$ cat src/rtl/call_ret_unit_pkg.sv
// -----------------------------------------------------------------------------
// call_ret_unit_pkg
// Shared processor definitions used by the CALL/RET sequencer:
//   state_e  - sequencer FSM state encoding
//   STK_PUSH - stk_rw value for a push (post-increment of the stack pointer)
//   STK_POP  - stk_rw value for a pop  (pre-decrement of the stack pointer)
// -----------------------------------------------------------------------------
package call_ret_unit_pkg;

  typedef enum logic [2:0] {
    ST_IDLE    = 3'd0,
    ST_PUSH    = 3'd1,
    ST_CALL_LD = 3'd2,
    ST_POP     = 3'd3,
    ST_RD      = 3'd4,
    ST_RET_LD  = 3'd5
  } state_e;

  localparam logic STK_PUSH = 1'b0;
  localparam logic STK_POP  = 1'b1;

endpackage

$ cat src/rtl/call_ret_unit.sv
// -----------------------------------------------------------------------------
// call_ret_unit
// Sequences subroutine CALL and RET against an external stack pointer block
// and a synchronous stack RAM (1-cycle read latency).
//   CALL: IDLE -> PUSH (write pc+1 at stk_addr, bump pointer) -> CALL_LD
//         (load target).  pc_load arrives 2 cycles after acceptance.
//   RET : IDLE -> POP (drop pointer) -> RD (address RAM at new pointer)
//         -> RET_LD (load RAM data).  pc_load arrives 3 cycles after acceptance.
// A CALL at full depth pulses ovf_err; a RET at zero depth pulses udf_err.
//
// Ports:
//   clk, rst            - clock, asynchronous active-high reset
//   call_req, ret_req   - requests, sampled only in IDLE (CALL wins)
//   pc, target          - current CALL address and CALL destination
//   stk_addr            - stack pointer (next free slot) from the stack block
//   stk_en, stk_rw      - stack pointer strobe and direction
//   mem_we, mem_addr,
//   mem_wdata, mem_rdata- stack RAM interface
//   pc_load, pc_next    - PC load strobe and value
//   busy                - FSM not in IDLE
//   ovf_err, udf_err    - one-cycle rejection pulses
// -----------------------------------------------------------------------------
module call_ret_unit
  import call_ret_unit_pkg::*;
#(
  parameter int AW    = 8,
  parameter int DEPTH = 32
) (
  input  logic          clk,
  input  logic          rst,
  input  logic          call_req,
  input  logic          ret_req,
  input  logic [AW-1:0] pc,
  input  logic [AW-1:0] target,
  input  logic [AW-1:0] stk_addr,
  output logic          stk_en,
  output logic          stk_rw,
  output logic          mem_we,
  output logic [AW-1:0] mem_addr,
  output logic [AW-1:0] mem_wdata,
  input  logic [AW-1:0] mem_rdata,
  output logic          pc_load,
  output logic [AW-1:0] pc_next,
  output logic          busy,
  output logic          ovf_err,
  output logic          udf_err
);

  localparam int            DW        = $clog2(DEPTH + 1);
  localparam logic [DW-1:0] DEPTH_MAX = DW'(DEPTH);

  state_e        state_q;
  logic [DW-1:0] depth_q;
  logic [AW-1:0] target_q;
  logic          stk_en_q, stk_rw_q, mem_we_q, pc_load_q, ovf_q, udf_q;
  logic [AW-1:0] mem_wdata_q;

  // NOTE: sequential state uses non-blocking assignments so every register
  // samples the pre-edge values, independent of statement order.
  always_ff @(posedge clk or posedge rst) begin
    if (rst) begin
      state_q     <= ST_IDLE;
      depth_q     <= '0;
      target_q    <= '0;
      stk_en_q    <= 1'b0;
      stk_rw_q    <= 1'b0;
      mem_we_q    <= 1'b0;
      mem_wdata_q <= '0;
      pc_load_q   <= 1'b0;
      ovf_q       <= 1'b0;
      udf_q       <= 1'b0;
    end else begin
      // Strobes are single-cycle: cleared every cycle unless re-asserted below.
      stk_en_q    <= 1'b0;
      stk_rw_q    <= 1'b0;
      mem_we_q    <= 1'b0;
      mem_wdata_q <= '0;
      pc_load_q   <= 1'b0;
      ovf_q       <= 1'b0;
      udf_q       <= 1'b0;

      case (state_q)
        ST_IDLE: begin
          if (call_req) begin
            if (depth_q == DEPTH_MAX) begin
              ovf_q <= 1'b1;
            end else begin
              state_q     <= ST_PUSH;
              depth_q     <= depth_q + DW'(1);
              target_q    <= target;
              stk_en_q    <= 1'b1;
              stk_rw_q    <= STK_PUSH;
              mem_we_q    <= 1'b1;
              mem_wdata_q <= pc + AW'(1);
            end
          end else if (ret_req) begin
            if (depth_q == '0) begin
              udf_q <= 1'b1;
            end else begin
              state_q  <= ST_POP;
              depth_q  <= depth_q - DW'(1);
              stk_en_q <= 1'b1;
              stk_rw_q <= STK_POP;
            end
          end
        end
        ST_PUSH: begin
          state_q   <= ST_CALL_LD;
          pc_load_q <= 1'b1;
        end
        ST_CALL_LD: state_q <= ST_IDLE;
        ST_POP:     state_q <= ST_RD;
        ST_RD: begin
          state_q   <= ST_RET_LD;
          pc_load_q <= 1'b1;
        end
        ST_RET_LD: state_q <= ST_IDLE;
        default:   state_q <= ST_IDLE;
      endcase
    end
  end

  // The RAM address must track the live stack pointer: in RD it is the value
  // after the POP decrement, which only exists after the POP edge.
  assign mem_addr = (state_q == ST_PUSH || state_q == ST_RD) ? stk_addr : '0;

  // RAM read data is only valid in RET_LD, so it is forwarded rather than
  // registered to keep RET latency at 3 cycles.
  always_comb begin
    pc_next = '0;
    case (state_q)
      ST_CALL_LD: pc_next = target_q;
      ST_RET_LD:  pc_next = mem_rdata;
      default:    pc_next = '0;
    endcase
  end

  assign stk_en    = stk_en_q;
  assign stk_rw    = stk_rw_q;
  assign mem_we    = mem_we_q;
  assign mem_wdata = mem_wdata_q;
  assign pc_load   = pc_load_q;
  assign ovf_err   = ovf_q;
  assign udf_err   = udf_q;
  assign busy      = (state_q != ST_IDLE);

endmodule

$ cat config.mk
export PLATFORM = asap7
export DESIGN_NAME = call_ret_unit
export DESIGN_NICKNAME = d
export VERILOG_FILES = /design/src/rtl/call_ret_unit_pkg.sv /design/src/rtl/call_ret_unit.sv
export SDC_FILE = /design/constraint.sdc
export NUM_CORES = 1
export LEC_CHECK = 0
export ABC_AREA = 0
export BUFFER_PORTS_ARGS = -buffer_cell BUFx4_ASAP7_75t_R
export CAP_MARGIN = 20
export CELL_PAD_IN_SITES_DETAIL_PLACEMENT = 0
export CELL_PAD_IN_SITES_GLOBAL_PLACEMENT = 1
export CORE_UTILIZATION = 25
export CORNER = BC
export CTS_CLUSTER_DIAMETER = 15
export CTS_CLUSTER_SIZE = 28
export DETAILED_ROUTE_END_ITERATION = 10
export PLACE_DENSITY_LB_ADDON = 0.1
export RECOVER_POWER = 25
export SETUP_SLACK_MARGIN = 20.0
export SLEW_MARGIN = 5
export SYNTH_ARGS = -nofsm -noshare
export SYNTH_HDL_FRONTEND = slang
export SYNTH_SLANG_ARGS = --single-unit
$ cat constraint.sdc
# times in ps, capacitances in fF
create_clock -name clk -period 215 [get_ports clk]
set_input_delay 10.75 -clock clk [delete_from_list [all_inputs] [get_ports clk]]
set_output_delay 10.75 -clock clk [all_outputs]
set_load 10 [all_outputs]
---- Word level (Yosys, flattened, before mapping) ----
Cells that the tools add are included.
word-level totals
  register bits after elaboration ......... 31
  input port bits ......................... 36
  output and inout bits ................... 31
  logic and storage cells ................. 65
operators by class
  add/subtract/negate cells ............... 3
  eq/ne operators ......................... 11
  multiplexer cells ....................... 31
  bitwise gates (word level) .............. 1
  reduce and logical (&&, ||, !) cells .... 9
operators with widths
  operator             number
  $mux 8               4
  $mux 6               4
  $mux 1               17
  $pmux 8 s2           1
  $mux 3               4
  $pmux 3 s4           1
  $ne 3x3->1 const B   3
  $add 8x1->8 const B  1
  $add 6x1->6 const B  1
  $eq 3x2->1 const B   2
  $eq 3x3->1 const B   2
  $eq 6x6->1 const B   1
  $logic_not 6->1      1
  $reduce_and 3->1     2
  $sub 6x1->6 const B  1
  $ne 2x2->1 const B   2
  $reduce_and 4->1     1
  $eq 3x1->1 const B   1
  $logic_not 3->1      1
  $reduce_bool 3->1    1
  $reduce_bool 2->1    1
  $reduce_or 2->1      1
  $logic_or 1x1->1     1
  $not 1->1            1

---- Depth between registers and ports, before layout ----
Gate-level depths: netlist of the first run.
  word-level depth ........................ 5
  mapped depth ............................ 9
  depth with buffers taken out ............ 7

---- Worst setup path before layout of the first run ----
No wires, ideal clock.
  path kind ............................... register to register
  start ................................... reg state_q[1]
  end ..................................... reg depth_q[1]
  setup time .............................. 14.7 ps
  data arrival time ....................... 188.2 ps
  data required time ...................... 200.3 ps
  setup slack ............................. 12.2 ps
  stages on the path, launching flop included .. 9
  path buffers ............................ 1
  clock period less this slack ............ 202.8 ps
  path through ............................ DFFASRHQNx1 NAND3x2 NOR2x2 NAND2x2 INVx3 AO21x1 BUFx6f NAND2x1 OA21x2
between the ends
  word-level cells in the longest chain between the ends .. 2
RTL lines
  element                            line                  source
  from (decl)                        call_ret_unit.sv:52   state_e state_q;
  from (signal assigned)             call_ret_unit.sv:62   state_q <= ST_IDLE;
  from (signal assigned)             call_ret_unit.sv:88   state_q <= ST_PUSH;
  from (signal assigned)             call_ret_unit.sv:100  state_q <= ST_POP;
  $logic_not 3->1                    call_ret_unit.sv:82   case (state_q)
  $reduce_and 4->1 (no source line)  --
  to (signal assigned)               call_ret_unit.sv:89   depth_q <= depth_q + DW'(1);
  to (signal assigned)               call_ret_unit.sv:101  depth_q <= depth_q - DW'(1);
  to (decl)                          call_ret_unit.sv:53   logic [DW-1:0] depth_q;
Every way passes these cells.
A chain may end at the register's enable or synchronous reset.

---- Final worst setup path of the first run ----
  start ................................... reg state_q[1]
  end ..................................... out pc_next[2]
between the ends
  word-level cells in the longest chain between the ends .. 2
  elaborated cells on any way between the ends .. 3
  classes of those cells .................. eq/ne: 2; mux: 1
RTL lines
  element                                   line                  source
  $eq 3x3->1 or $eq 3x2->1 (tied branches)  call_ret_unit.sv:131  case (state_q)
  $pmux 8 s2 (*)                            call_ret_unit.sv:131
  to (decl)                                 call_ret_unit.sv:43   output logic [AW-1:0] pc_next,
Every way passes the cells marked *; elsewhere a longest branch is shown, timed or not.

==> impl_metrics.env, run 1 <==
export IMPL_status="completed"
export IMPL_finalSetupViolCount=0
export IMPL_clock_skew_final_ps=4.19
export IMPL_power_leakage_nw=22.2
export IMPL_worstHoldPathCells=3
export IMPL_ys_seq_elements=31
export IMPL_post_route_cells_drive_above_1_share=0.525
export IMPL_via_per_inst=5.19
export IMPL_setup_tns_final_ps=0
export IMPL_global_placer_s_final_weighted_congestion=0.527
export IMPL_first_pass_grt_wire_length_um=873
export IMPL_per_instance_average_area_after_synthesis_um2=0.147
export IMPL_crit_chain="BUFx6f, INVx1, AND3x4, AO22x1, BUFx6f"
export IMPL_route_vias_total=1915
export IMPL_timing_max_transition_violations_final=0
export IMPL_rsz0062_at_grt="yes"
export IMPL_worstPathRequired_ps=204
export IMPL_drc_errors=0
export IMPL_setup_worst_path_start_class="flop"
export IMPL_yosys_top_cell_by_area="DFFASRHQNx1_ASAP7_75t_R"
export IMPL_clkLatencyLatePin_ps=38
export IMPL_chipWidth_um=11.9
export IMPL_max_freq_mhz=5200
export IMPL_report_final_hold_viol_count=0
export IMPL_layout_area_overhead_vs_synth_pct=56.5
export IMPL_routed_wl_um=554
export IMPL_final_antenna_net_count=0
export IMPL_initial_detailed_routing_violation_count=42
export IMPL_grt_overflow_total=0
export IMPL_critical_path_top_cell_by_count="BUFx6f_ASAP7_75t_R"
export IMPL_max_slew_margin=0.704
export IMPL_vdd_ir_drop_max_uv=8980
export IMPL_syn_instance_count=168
export IMPL_clock_transition_time_at_the_flip_flop_clock_pins_of_the_worst_setup_and_hold_paths_ps=24
export IMPL_clk_path_buf_depth=2
export IMPL_hpwlAfterDp_um=410
export IMPL_cts_tree="done"
export IMPL_routed_wire_length_per_instance_um=1.50
export IMPL_fp_dieH_um=11.9
export IMPL_cts_num_sinks=31
export IMPL_initial_core_util=0.258
export IMPL_fin_worst_hold_slack_ps=3.13
export IMPL_timing_critical_path_slowest_stage_cell="DFFASRHQNx1_ASAP7_75t_R"
export IMPL_row_count=36
export IMPL_synth_top_cell_area_share=0.475
export IMPL_share_of_the_clock_period_used_by_the_worst_path_after_layout=0.894
export IMPL_ys_seq_area_frac=0.475
export IMPL_cts_root_buffer_cell="BUFx2_ASAP7_75t_R"
export IMPL_power_per_cell_area_mw_per_mm2=38500
export IMPL_critical_path_max_stage_delay_ps=50
export IMPL_synthesis_area_um2=24.7
export IMPL_finish_net_count=334
export IMPL_boundaryPins=67
export IMPL_grt_max_degree=18
export IMPL_timing_max_cap_violations=0
export IMPL_design_die_area_um2=143
export IMPL_gr_usage_all_layers=0.0493
export IMPL_cp_max_fo=8
export IMPL_setup_worst_path_end_class="output pin"
export IMPL_synth_warn=1
export IMPL_synth_area_top_cells="DFFASRHQNx1_ASAP7_75t_R 47%, AND3x1_ASAP7_75t_R 6.4%, INVx1_ASAP7_75t_R 5.8%"
export IMPL_worst_pin_slew_ps=94.9
export IMPL_crit_type="flop to output pin"
export IMPL_grt_pass1_vias=1977
export IMPL_period_minus_slack_ps=192
export IMPL_timing_reg2reg_worst_path_depth=8
export IMPL_detail_route_first_pass_iterations=2
export IMPL_netlist_cell_type_count=30
export IMPL_cp_arrival_ps=181
export IMPL_p_total_mw=1.49
export IMPL_antenna_diode_count=0
export IMPL_min_path_type="input pin to flop"
export IMPL_cts_inserted_buffers=5
export IMPL_placement_io_buffers=66
export IMPL_deepest_level_of_the_cts_h_tree=2
export IMPL_design_core_area_um2=96.1
## metrics by stage
step                      worst slack [ps]  utilization  instance area, um^2  instances
after global placement                19.6        0.366                 35.2        339
after detailed placement              20.0        0.366                 35.2        339
after floorplan                       15.3            -                 26.1        198
after CTS                             18.0        0.393                 37.8        364
after global routing                  16.2        0.403                 38.7        369
final                                 22.8        0.403                 38.7        369
## cells by family (layout without fill, tap and decap cells)
| family | Yosys count | after routing | share of synthesized area |
|---|---|---|---|
| fa+ha+maj | 1 | 1 | 0.00825 |
| buf+inv | 41 | 139 | 0.0854 |
| simple gates | 56 | 56 | 0.228 |
| flops | 31 | 31 | 0.475 |
| compound gates | 24 | 24 | 0.108 |
| xor+xnor | 14 | 15 | 0.0931 |
| other cells | 1 | 31 | 0.00177 |
## cell type report
type                            instances  area, um^2
Timing Repair Buffer                   97        9.90
Inverter                               35        1.57
Fill cell                             512        57.3
Sequential cell                        31        11.8
Tie cell                               31        1.36
Tap cell                               72        2.10
Multi-Input combinational cell         96        11.3
Clock buffer                            7       0.773
## cell usage after synthesis
cell type,instances
BUFx2_ASAP7_75t_R,3
OR2x2_ASAP7_75t_R,8
FAx1_ASAP7_75t_R,1
XNOR2x2_ASAP7_75t_R,3
NOR2x2_ASAP7_75t_R,1
NOR2x1_ASAP7_75t_R,3
INVx3_ASAP7_75t_R,1
AND5x1_ASAP7_75t_R,2
OR4x1_ASAP7_75t_R,1
NAND3x2_ASAP7_75t_R,1
BUFx6f_ASAP7_75t_R,1
XNOR2x1_ASAP7_75t_R,4
AO22x1_ASAP7_75t_R,8
AO21x1_ASAP7_75t_R,2
OA21x2_ASAP7_75t_R,12
INVx1_ASAP7_75t_R,33
OA211x2_ASAP7_75t_R,2
AND4x1_ASAP7_75t_R,2
NAND2x2_ASAP7_75t_R,2
AND2x2_ASAP7_75t_R,8
BUFx3_ASAP7_75t_R,2
AND5x2_ASAP7_75t_R,1
AND2x4_ASAP7_75t_R,1
DFFASRHQNx1_ASAP7_75t_R,31
INVx2_ASAP7_75t_R,1
XOR2x2_ASAP7_75t_R,7
OR3x1_ASAP7_75t_R,2
AND3x1_ASAP7_75t_R,18
TIEHIx1_ASAP7_75t_R,1
NAND2x1_ASAP7_75t_R,6
## worst paths after layout
kind                             from      endpoint  slack, ps
min in group asynchronous         rst  mem_wdata[3]          7
hold / removal                  pc[7]  mem_wdata[7]          3
setup / recovery           state_q[1]    pc_next[2]         23
max in group asynchronous         rst    depth_q[5]        137
hold reg to reg            depth_q[5]       ovf_err         49
setup reg to reg           state_q[0]    depth_q[4]         23
## state kept, by name (all words and copies together) (netlist names)
register	count
stk_rw	1
ovf_err	1
depth_q	6
mem_we	1
udf_err	1
pc_load	1
target_q	8
mem_wdata	8
stk_en	1
state_q	3
## routing by layer
metal | wire (um) | track usage
M2 | 194 | 0.0943
M3 | 262 | 0.0983
M4 | 46 | 0.0227
M5 | 50 | 0.0277
M6 | 0 | 0
M7 | 0 | 0
## cells in the final DEF, fill, tap and decap left out, drive strengths merged, types with 7 or more instances in the layout
| master | instances |
|---|---|
| TIEHI | 31 |
| BUF | 104 |
| DFFASRHQN | 31 |
| AND3 | 18 |
| AND2 | 9 |
| NAND2 | 8 |
| XOR2 | 8 |
| INV | 35 |
| OA21 | 12 |
| XNOR2 | 7 |
| AO22 | 8 |
| OR2 | 8 |
## where the power goes
group | internal, mW | switching, mW
clock | 0.0833 | 0.0760
sequential | 0.314 | 0.0414
combinational | 0.444 | 0.534
## worst max-delay path, delay by kind of cell (launching register included)
family | cells | cell delay [ps]
DFF | 1 | 50
buffers and inverters | 3 | 44
and+or+nand+nor | 1 | 24
AOI/OAI and AO/OA | 1 | 22
## what timing repair did
| item | in CTS | in global routing |
|---|---|---|
| gates cloned | 0 | 1 |
| setup endpoints to repair | 22 | 16 |
| pin swaps | 0 | 2 |
| endpoints found under the hold margin | 17 | 2 |
| setup buffers | 6 | 2 |
| resized for setup | 18 | 18 |
| hold buffers | 12 | 2 |
Note: power is estimated with default switching activity, not from simulation.
==> inputs of run 2 (changes only) <==
--- a/config.mk
+++ b/config.mk
@@ -8,8 +8,8 @@
 export ABC_AREA = 0
 export BUFFER_PORTS_ARGS = -buffer_cell BUFx4_ASAP7_75t_R
 export CAP_MARGIN = 20
-export CELL_PAD_IN_SITES_DETAIL_PLACEMENT = 0
-export CELL_PAD_IN_SITES_GLOBAL_PLACEMENT = 1
+export CELL_PAD_IN_SITES_DETAIL_PLACEMENT = 1
+export CELL_PAD_IN_SITES_GLOBAL_PLACEMENT = 2
 export CORE_UTILIZATION = 25
 export CORNER = BC
 export CTS_CLUSTER_DIAMETER = 15
==> impl_metrics.env, run 2 (same netlist as run 1, synthesis figures left out) <==
export IMPL_clock_skew_final_ps=3.45
export IMPL_cp_arrival_ps=217
export IMPL_finalSetupViolCount=0
export IMPL_critical_path_buf_inv_count=2
export IMPL_fp_dieH_um=11.9
export IMPL_final_antenna_net_count=0
export IMPL_row_count=36
export IMPL_boundaryPins=67
export IMPL_dpl_worst_slack_ps=21.7
export IMPL_gr_usage_all_layers=0.0502
export IMPL_hpwlAfterDp_um=435
export IMPL_layout_common_cells="58 x BUFx4_ASAP7_75t_R, 32 x INVx1_ASAP7_75t_R, 31 x DFFASRHQNx1_ASAP7_75t_R, 31 x TIEHIx1_ASAP7_75t_R, 21 x BUFx2_ASAP7_75t_R"
export IMPL_post_route_cells_drive_above_1_share=0.544
export IMPL_cts_tree="done"
export IMPL_cp_max_fo=8
export IMPL_power_leakage_nw=21.4
export IMPL_worstPathRequired_ps=239
export IMPL_clock_transition_time_at_the_flip_flop_clock_pins_of_the_worst_setup_and_hold_paths_ps=21
export IMPL_initial_detailed_routing_violation_count=26
export IMPL_grt_overflow_total=0
export IMPL_route_vias_total=1857
export IMPL_timing_reg2reg_worst_path_depth=8
export IMPL_vdd_ir_drop_max_uv=8640
export IMPL_clk_path_buf_depth=2
export IMPL_drc_errors=0
export IMPL_period_minus_slack_ps=193
export IMPL_dp_cells=340
export IMPL_share_of_the_clock_period_used_by_the_worst_path_after_layout=0.895
export IMPL_initial_core_util=0.258
export IMPL_setup_tns_final_ps=0
export IMPL_detail_route_first_pass_iterations=3
export IMPL_deepest_level_of_the_cts_h_tree=2
export IMPL_clkLatencyLatePin_ps=36
export IMPL_hold_end="target_q[7]"
export IMPL_placement_io_buffers=66
export IMPL_layout_cells_most_common="BUFx4_ASAP7_75t_R"
export IMPL_hold_path_startpoint="target[7]"
export IMPL_worst_pin_slew_ps=94.8
export IMPL_grt_max_degree=30
export IMPL_via_per_inst=5.07
export IMPL_min_path_type="input pin to flop"
export IMPL_max_slew_margin=0.704
export IMPL_global_placer_s_final_weighted_congestion=0.542
export IMPL_setup_worst_path_start_class="flop"
export IMPL_max_freq_mhz=5190
export IMPL_timing_max_cap_violations=0
export IMPL_stdcell_count=366
export IMPL_crit_chain="BUFx3, NAND3x2, NOR2x2, NAND2x2, INVx3, AO21x2, NAND2x1, OA21x2"
export IMPL_design_die_area_um2=143
export IMPL_finish_net_count=332
export IMPL_cts_num_sinks=31
export IMPL_report_final_hold_viol_count=0
export IMPL_worstSetupPathDepth=8
export IMPL_timing_critical_path_slowest_stage_cell="DFFASRHQNx1_ASAP7_75t_R"
export IMPL_layout_area_overhead_vs_synth_pct=53.3
export IMPL_first_pass_grt_wire_length_um=883
export IMPL_setup_worst_path_end_class="flop"
export IMPL_power_per_cell_area_mw_per_mm2=37400
export IMPL_antenna_diode_count=0
export IMPL_beginning_of_the_worst_register_to_register_path="state_q[0]"
export IMPL_crit_reg2reg_capture="depth_q[1]"
export IMPL_crit_type="flop to flop"
export IMPL_design_core_area_um2=96.1
export IMPL_setup_ws_ps=22.5
export IMPL_timing_max_transition_violations_final=0
export IMPL_worst_path_dominant_cell_family="flip-flops"
export IMPL_routed_wire_length_per_instance_um=1.51
export IMPL_worstHoldPathCells=3
export IMPL_routed_wl_um=554
export IMPL_chipWidth_um=11.9
export IMPL_fin_worst_hold_slack_ps=3.68
export IMPL_cts_root_buffer_cell="BUFx2_ASAP7_75t_R"
export IMPL_status="completed"
export IMPL_rrSetupSlack_ps=22
export IMPL_grt_pass1_vias=1998
export IMPL_cts_inserted_buffers=5
export IMPL_rsz0062_at_grt="yes"
export IMPL_critical_path_max_stage_delay_ps=58
run 2: through the flow:
step | cell area [um^2] | utilization | total power, mW
floorplan | 26.1 | - | 1.04
global placement | 35.2 | 0.367 | 1.25
detailed placement | 35.2 | 0.367 | 1.25
CTS | 37.3 | 0.389 | 1.40
global route | 37.9 | 0.395 | 1.47
finish | 37.9 | 0.395 | 1.42
run 2: layer usage:
layer  global-route usage  wire, um  up-vias
M7                      0         0        -
M6                      0         0        0
M5                 0.0238        42        0
M4                 0.0244        42       48
M3                  0.105       269       82
M2                 0.0928       199      983
M1                      -         -      744
run 2: worst register-to-register path, stage delays in order (launching register included):
cell and delay (ps):
DFFASRHQNx1_ASAP7_75t_R 58, BUFx3_ASAP7_75t_R 24, NAND3x2_ASAP7_75t_R 14, NOR2x2_ASAP7_75t_R 11
NAND2x2_ASAP7_75t_R 12, INVx3_ASAP7_75t_R 6, AO21x2_ASAP7_75t_R 27, NAND2x1_ASAP7_75t_R 13
OA21x2_ASAP7_75t_R 17
run 2: power by group:
part           total, mW  internal (mW)  switching (mW)  leakage, nW
clock              0.106         0.0374          0.0687        0.261
combinational      0.955          0.430           0.525         17.6
sequential         0.357          0.314          0.0430         3.50
total               1.42          0.781           0.637         21.4
run 2: layout make-up:
| class | instances | area [um^2] |
|---|---|---|
| Sequential cell | 31 | 11.8 |
| Multi-Input combinational cell | 95 | 11.2 |
| Clock buffer | 6 | 0.437 |
| Fill cell | 592 | 58.1 |
| Timing Repair Buffer | 96 | 9.52 |
| Tap cell | 72 | 2.10 |
| Inverter | 35 | 1.59 |
| Tie cell | 31 | 1.36 |
run 2: worst max-delay path by stage:
stage / slack (ps) / startpoint / end
global route: 16 / state_q[2] / mem_addr[6]
finish: 22 / state_q[0] / depth_q[1]
detailed placement: 22 / state_q[0] / depth_q[4]
CTS: 19 / state_q[1] / pc_next[2]
floorplan: 15 / state_q[1] / depth_q[1]
global placement: 23 / state_q[0] / depth_q[4]
run 2: timing repair:
item / CTS / global route
endpoints found under the setup margin: 21 / 20
endpoints found under the hold margin: 12 / 0
hold buffers: 14 / 0
gates resized for setup: 11 / 17
pin swaps: 0 / 2
setup buffers: 5 / 1
==> inputs of run 3 (changes only) <==
--- a/config.mk
+++ b/config.mk
@@ -7,7 +7,7 @@
 export LEC_CHECK = 0
 export ABC_AREA = 0
 export BUFFER_PORTS_ARGS = -buffer_cell BUFx4_ASAP7_75t_R
-export CAP_MARGIN = 20
+export CAP_MARGIN = 0
 export CELL_PAD_IN_SITES_DETAIL_PLACEMENT = 1
 export CELL_PAD_IN_SITES_GLOBAL_PLACEMENT = 2
 export CORE_UTILIZATION = 25
@@ -17,6 +17,7 @@
 export DETAILED_ROUTE_END_ITERATION = 10
 export PLACE_DENSITY_LB_ADDON = 0.1
 export RECOVER_POWER = 25
+export REMOVE_ABC_BUFFERS = 1
 export SETUP_SLACK_MARGIN = 20.0
 export SLEW_MARGIN = 5
 export SYNTH_ARGS = -nofsm -noshare
==> impl_metrics.env, run 3 (same netlist as run 1, synthesis figures left out) <==
export IMPL_status="completed"
export IMPL_timing_critical_path_slowest_stage_cell="DFFASRHQNx1_ASAP7_75t_R"
export IMPL_vdd_ir_drop_max_uv=7890
export IMPL_critical_path_max_stage_delay_ps=47
export IMPL_clock_transition_time_at_the_flip_flop_clock_pins_of_the_worst_setup_and_hold_paths_ps=23
export IMPL_design_core_area_um2=96.1
export IMPL_hpwlAfterDp_um=426
export IMPL_power_per_cell_area_mw_per_mm2=38800
export IMPL_crit_chain="BUFx3, BUFx6f, AND3x4, AO22x2, BUFx6f"
export IMPL_max_slew_margin=0.657
export IMPL_period_minus_slack_ps=190
export IMPL_deepest_level_of_the_cts_h_tree=2
export IMPL_cp_arrival_ps=179
export IMPL_min_path_type="input pin to flop"
export IMPL_hold_path_startpoint="target[2]"
export IMPL_gr_usage_all_layers=0.0509
export IMPL_clk_path_buf_depth=2
export IMPL_timing_max_cap_violations=0
export IMPL_power_leakage_nw=23.1
export IMPL_critical_path_buf_inv_count=3
export IMPL_final_antenna_net_count=0
export IMPL_initial_detailed_routing_violation_count=38
export IMPL_placement_io_buffers=66
export IMPL_globalRoutem3Util=0.0979
export IMPL_timing_critical_path_from="state_q[2]"
export IMPL_clkLatencyLatePin_ps=38
export IMPL_chipWidth_um=11.9
export IMPL_dpl_worst_slack_ps=24.2
export IMPL_global_placer_s_final_weighted_congestion=0.522
export IMPL_setup_worst_path_end_class="output pin"
export IMPL_initial_core_util=0.258
export IMPL_routed_wl_um=574
export IMPL_max_freq_mhz=5260
export IMPL_first_pass_grt_wire_length_um=899
export IMPL_routed_wire_length_per_instance_um=1.54
export IMPL_cts_num_sinks=31
export IMPL_timing_max_transition_violations_final=0
export IMPL_fin_worst_hold_slack_ps=2.33
export IMPL_post_route_cells_drive_above_1_share=0.560
export IMPL_crit_type="flop to output pin"
export IMPL_layout_common_cells="50 x BUFx4_ASAP7_75t_R, 31 x INVx1_ASAP7_75t_R, 31 x DFFASRHQNx1_ASAP7_75t_R, 31 x TIEHIx1_ASAP7_75t_R, 20 x BUFx2_ASAP7_75t_R"
export IMPL_busiest_layer="M2"
export IMPL_grtUsagem4=0.0244
export IMPL_worst_pin_slew_ps=110
export IMPL_layout_cells_most_common="BUFx4_ASAP7_75t_R"
export IMPL_setup_worst_path_start_class="flop"
export IMPL_via_per_inst=5.15
export IMPL_finish_net_count=336
export IMPL_setup_ws_ps=24.8
export IMPL_rsz0062_at_grt="yes"
export IMPL_report_final_hold_viol_count=0
export IMPL_layout_area_overhead_vs_synth_pct=58.8
export IMPL_share_of_the_clock_period_used_by_the_worst_path_after_layout=0.884
export IMPL_detail_route_first_pass_iterations=2
export IMPL_drc_errors=0
export IMPL_cp_max_fo=8
export IMPL_boundaryPins=67
export IMPL_grt_overflow_total=0
export IMPL_antenna_diode_count=0
export IMPL_critical_path_top_cell_by_count="BUFx6f_ASAP7_75t_R"
export IMPL_fp_dieH_um=11.9
export IMPL_design_die_area_um2=143
export IMPL_grt_max_degree=32
export IMPL_row_count=36
export IMPL_worst_path_dominant_cell_family="buffers and inverters"
export IMPL_worstPathRequired_ps=204
export IMPL_rrSetupSlack_ps=33
export IMPL_clock_skew_final_ps=3.48
export IMPL_grt_pass1_vias=1863
export IMPL_cts_root_buffer_cell="BUFx2_ASAP7_75t_R"
export IMPL_cts_tree="done"
export IMPL_grt_use_m2=0.105
export IMPL_beginning_of_the_worst_register_to_register_path="depth_q[3]"
export IMPL_cts_inserted_buffers=5
export IMPL_finalSetupViolCount=0
export IMPL_route_vias_total=1916
[run 3: cell types whose count changed in the layout (fill, tap and decap cells not counted)]
cell / before / now
BUFx6f_ASAP7_75t_R: 8 / 19
INVx2_ASAP7_75t_R: 2 / 3
XOR2x1_ASAP7_75t_R: 0 / 1
BUFx4_ASAP7_75t_R: 58 / 50
BUFx8_ASAP7_75t_R: 0 / 2
AO22x2_ASAP7_75t_R: 6 / 8
BUFx2_ASAP7_75t_R: 21 / 20
AO22x1_ASAP7_75t_R: 2 / 0
INVx1_ASAP7_75t_R: 32 / 31
INVx4_ASAP7_75t_R: 0 / 1
[run 3: through the flow]
stage	power (mW)	instances	instance area [um^2]	util	TNS [ps]
floorplan	1.01	192	25.5	-	-211
global placement	1.26	341	35.3	0.368	0
detailed placement	1.26	341	35.3	0.368	0
CTS	1.45	365	37.7	0.393	0
global route	1.58	372	39.3	0.409	0
finish	1.52	372	39.3	0.409	0
[run 3: final timing paths]
kind / end / cells after the start
worst min register to register: ovf_err / 2
min in group asynchronous: mem_wdata[3] / 4
max in group asynchronous: target_q[6] / 4
worst max register to register: depth_q[2] / 7
worst min-delay path: target_q[2] / 3
worst max-delay path: pc_next[2] / 5
[run 3: final cells by class]
cell class	count	area [um^2]
Fill cell	613	56.8
Sequential cell	31	11.8
Multi-Input combinational cell	96	11.4
Timing Repair Buffer	99	10.3
Tap cell	72	2.10
Inverter	35	1.60
Tie cell	31	1.36
Clock buffer	7	0.714
Clock inverter	1	0.0875
[run 3: metal layers]
| layer | wire length [um] | vias up |
|---|---|---|
| M4 | 46 | 48 |
| M3 | 273 | 89 |
| M2 | 212 | 1024 |
| M6 | 0 | 0 |
| M5 | 42 | 0 |
| M7 | 0 | - |
| M1 | - | 755 |
[run 3: where the power goes]
part	internal, mW	switching (mW)
Combinational	0.471	0.545
Sequential	0.314	0.0387
Clock	0.0758	0.0792
[run 3: tightest hold or removal path: stages]
cell and delay (ps):
BUFx2_ASAP7_75t_R 10, BUFx4_ASAP7_75t_R 17, OA21x2_ASAP7_75t_R 16
[run 3: what timing repair did]
item	CTS	global route
setup buffers	4	4
resized for setup	13	35
cloned	0	1
hold buffers	12	2
pin swaps	0	11
endpoints found under the setup margin	16	21
endpoints found under the hold margin	11	2
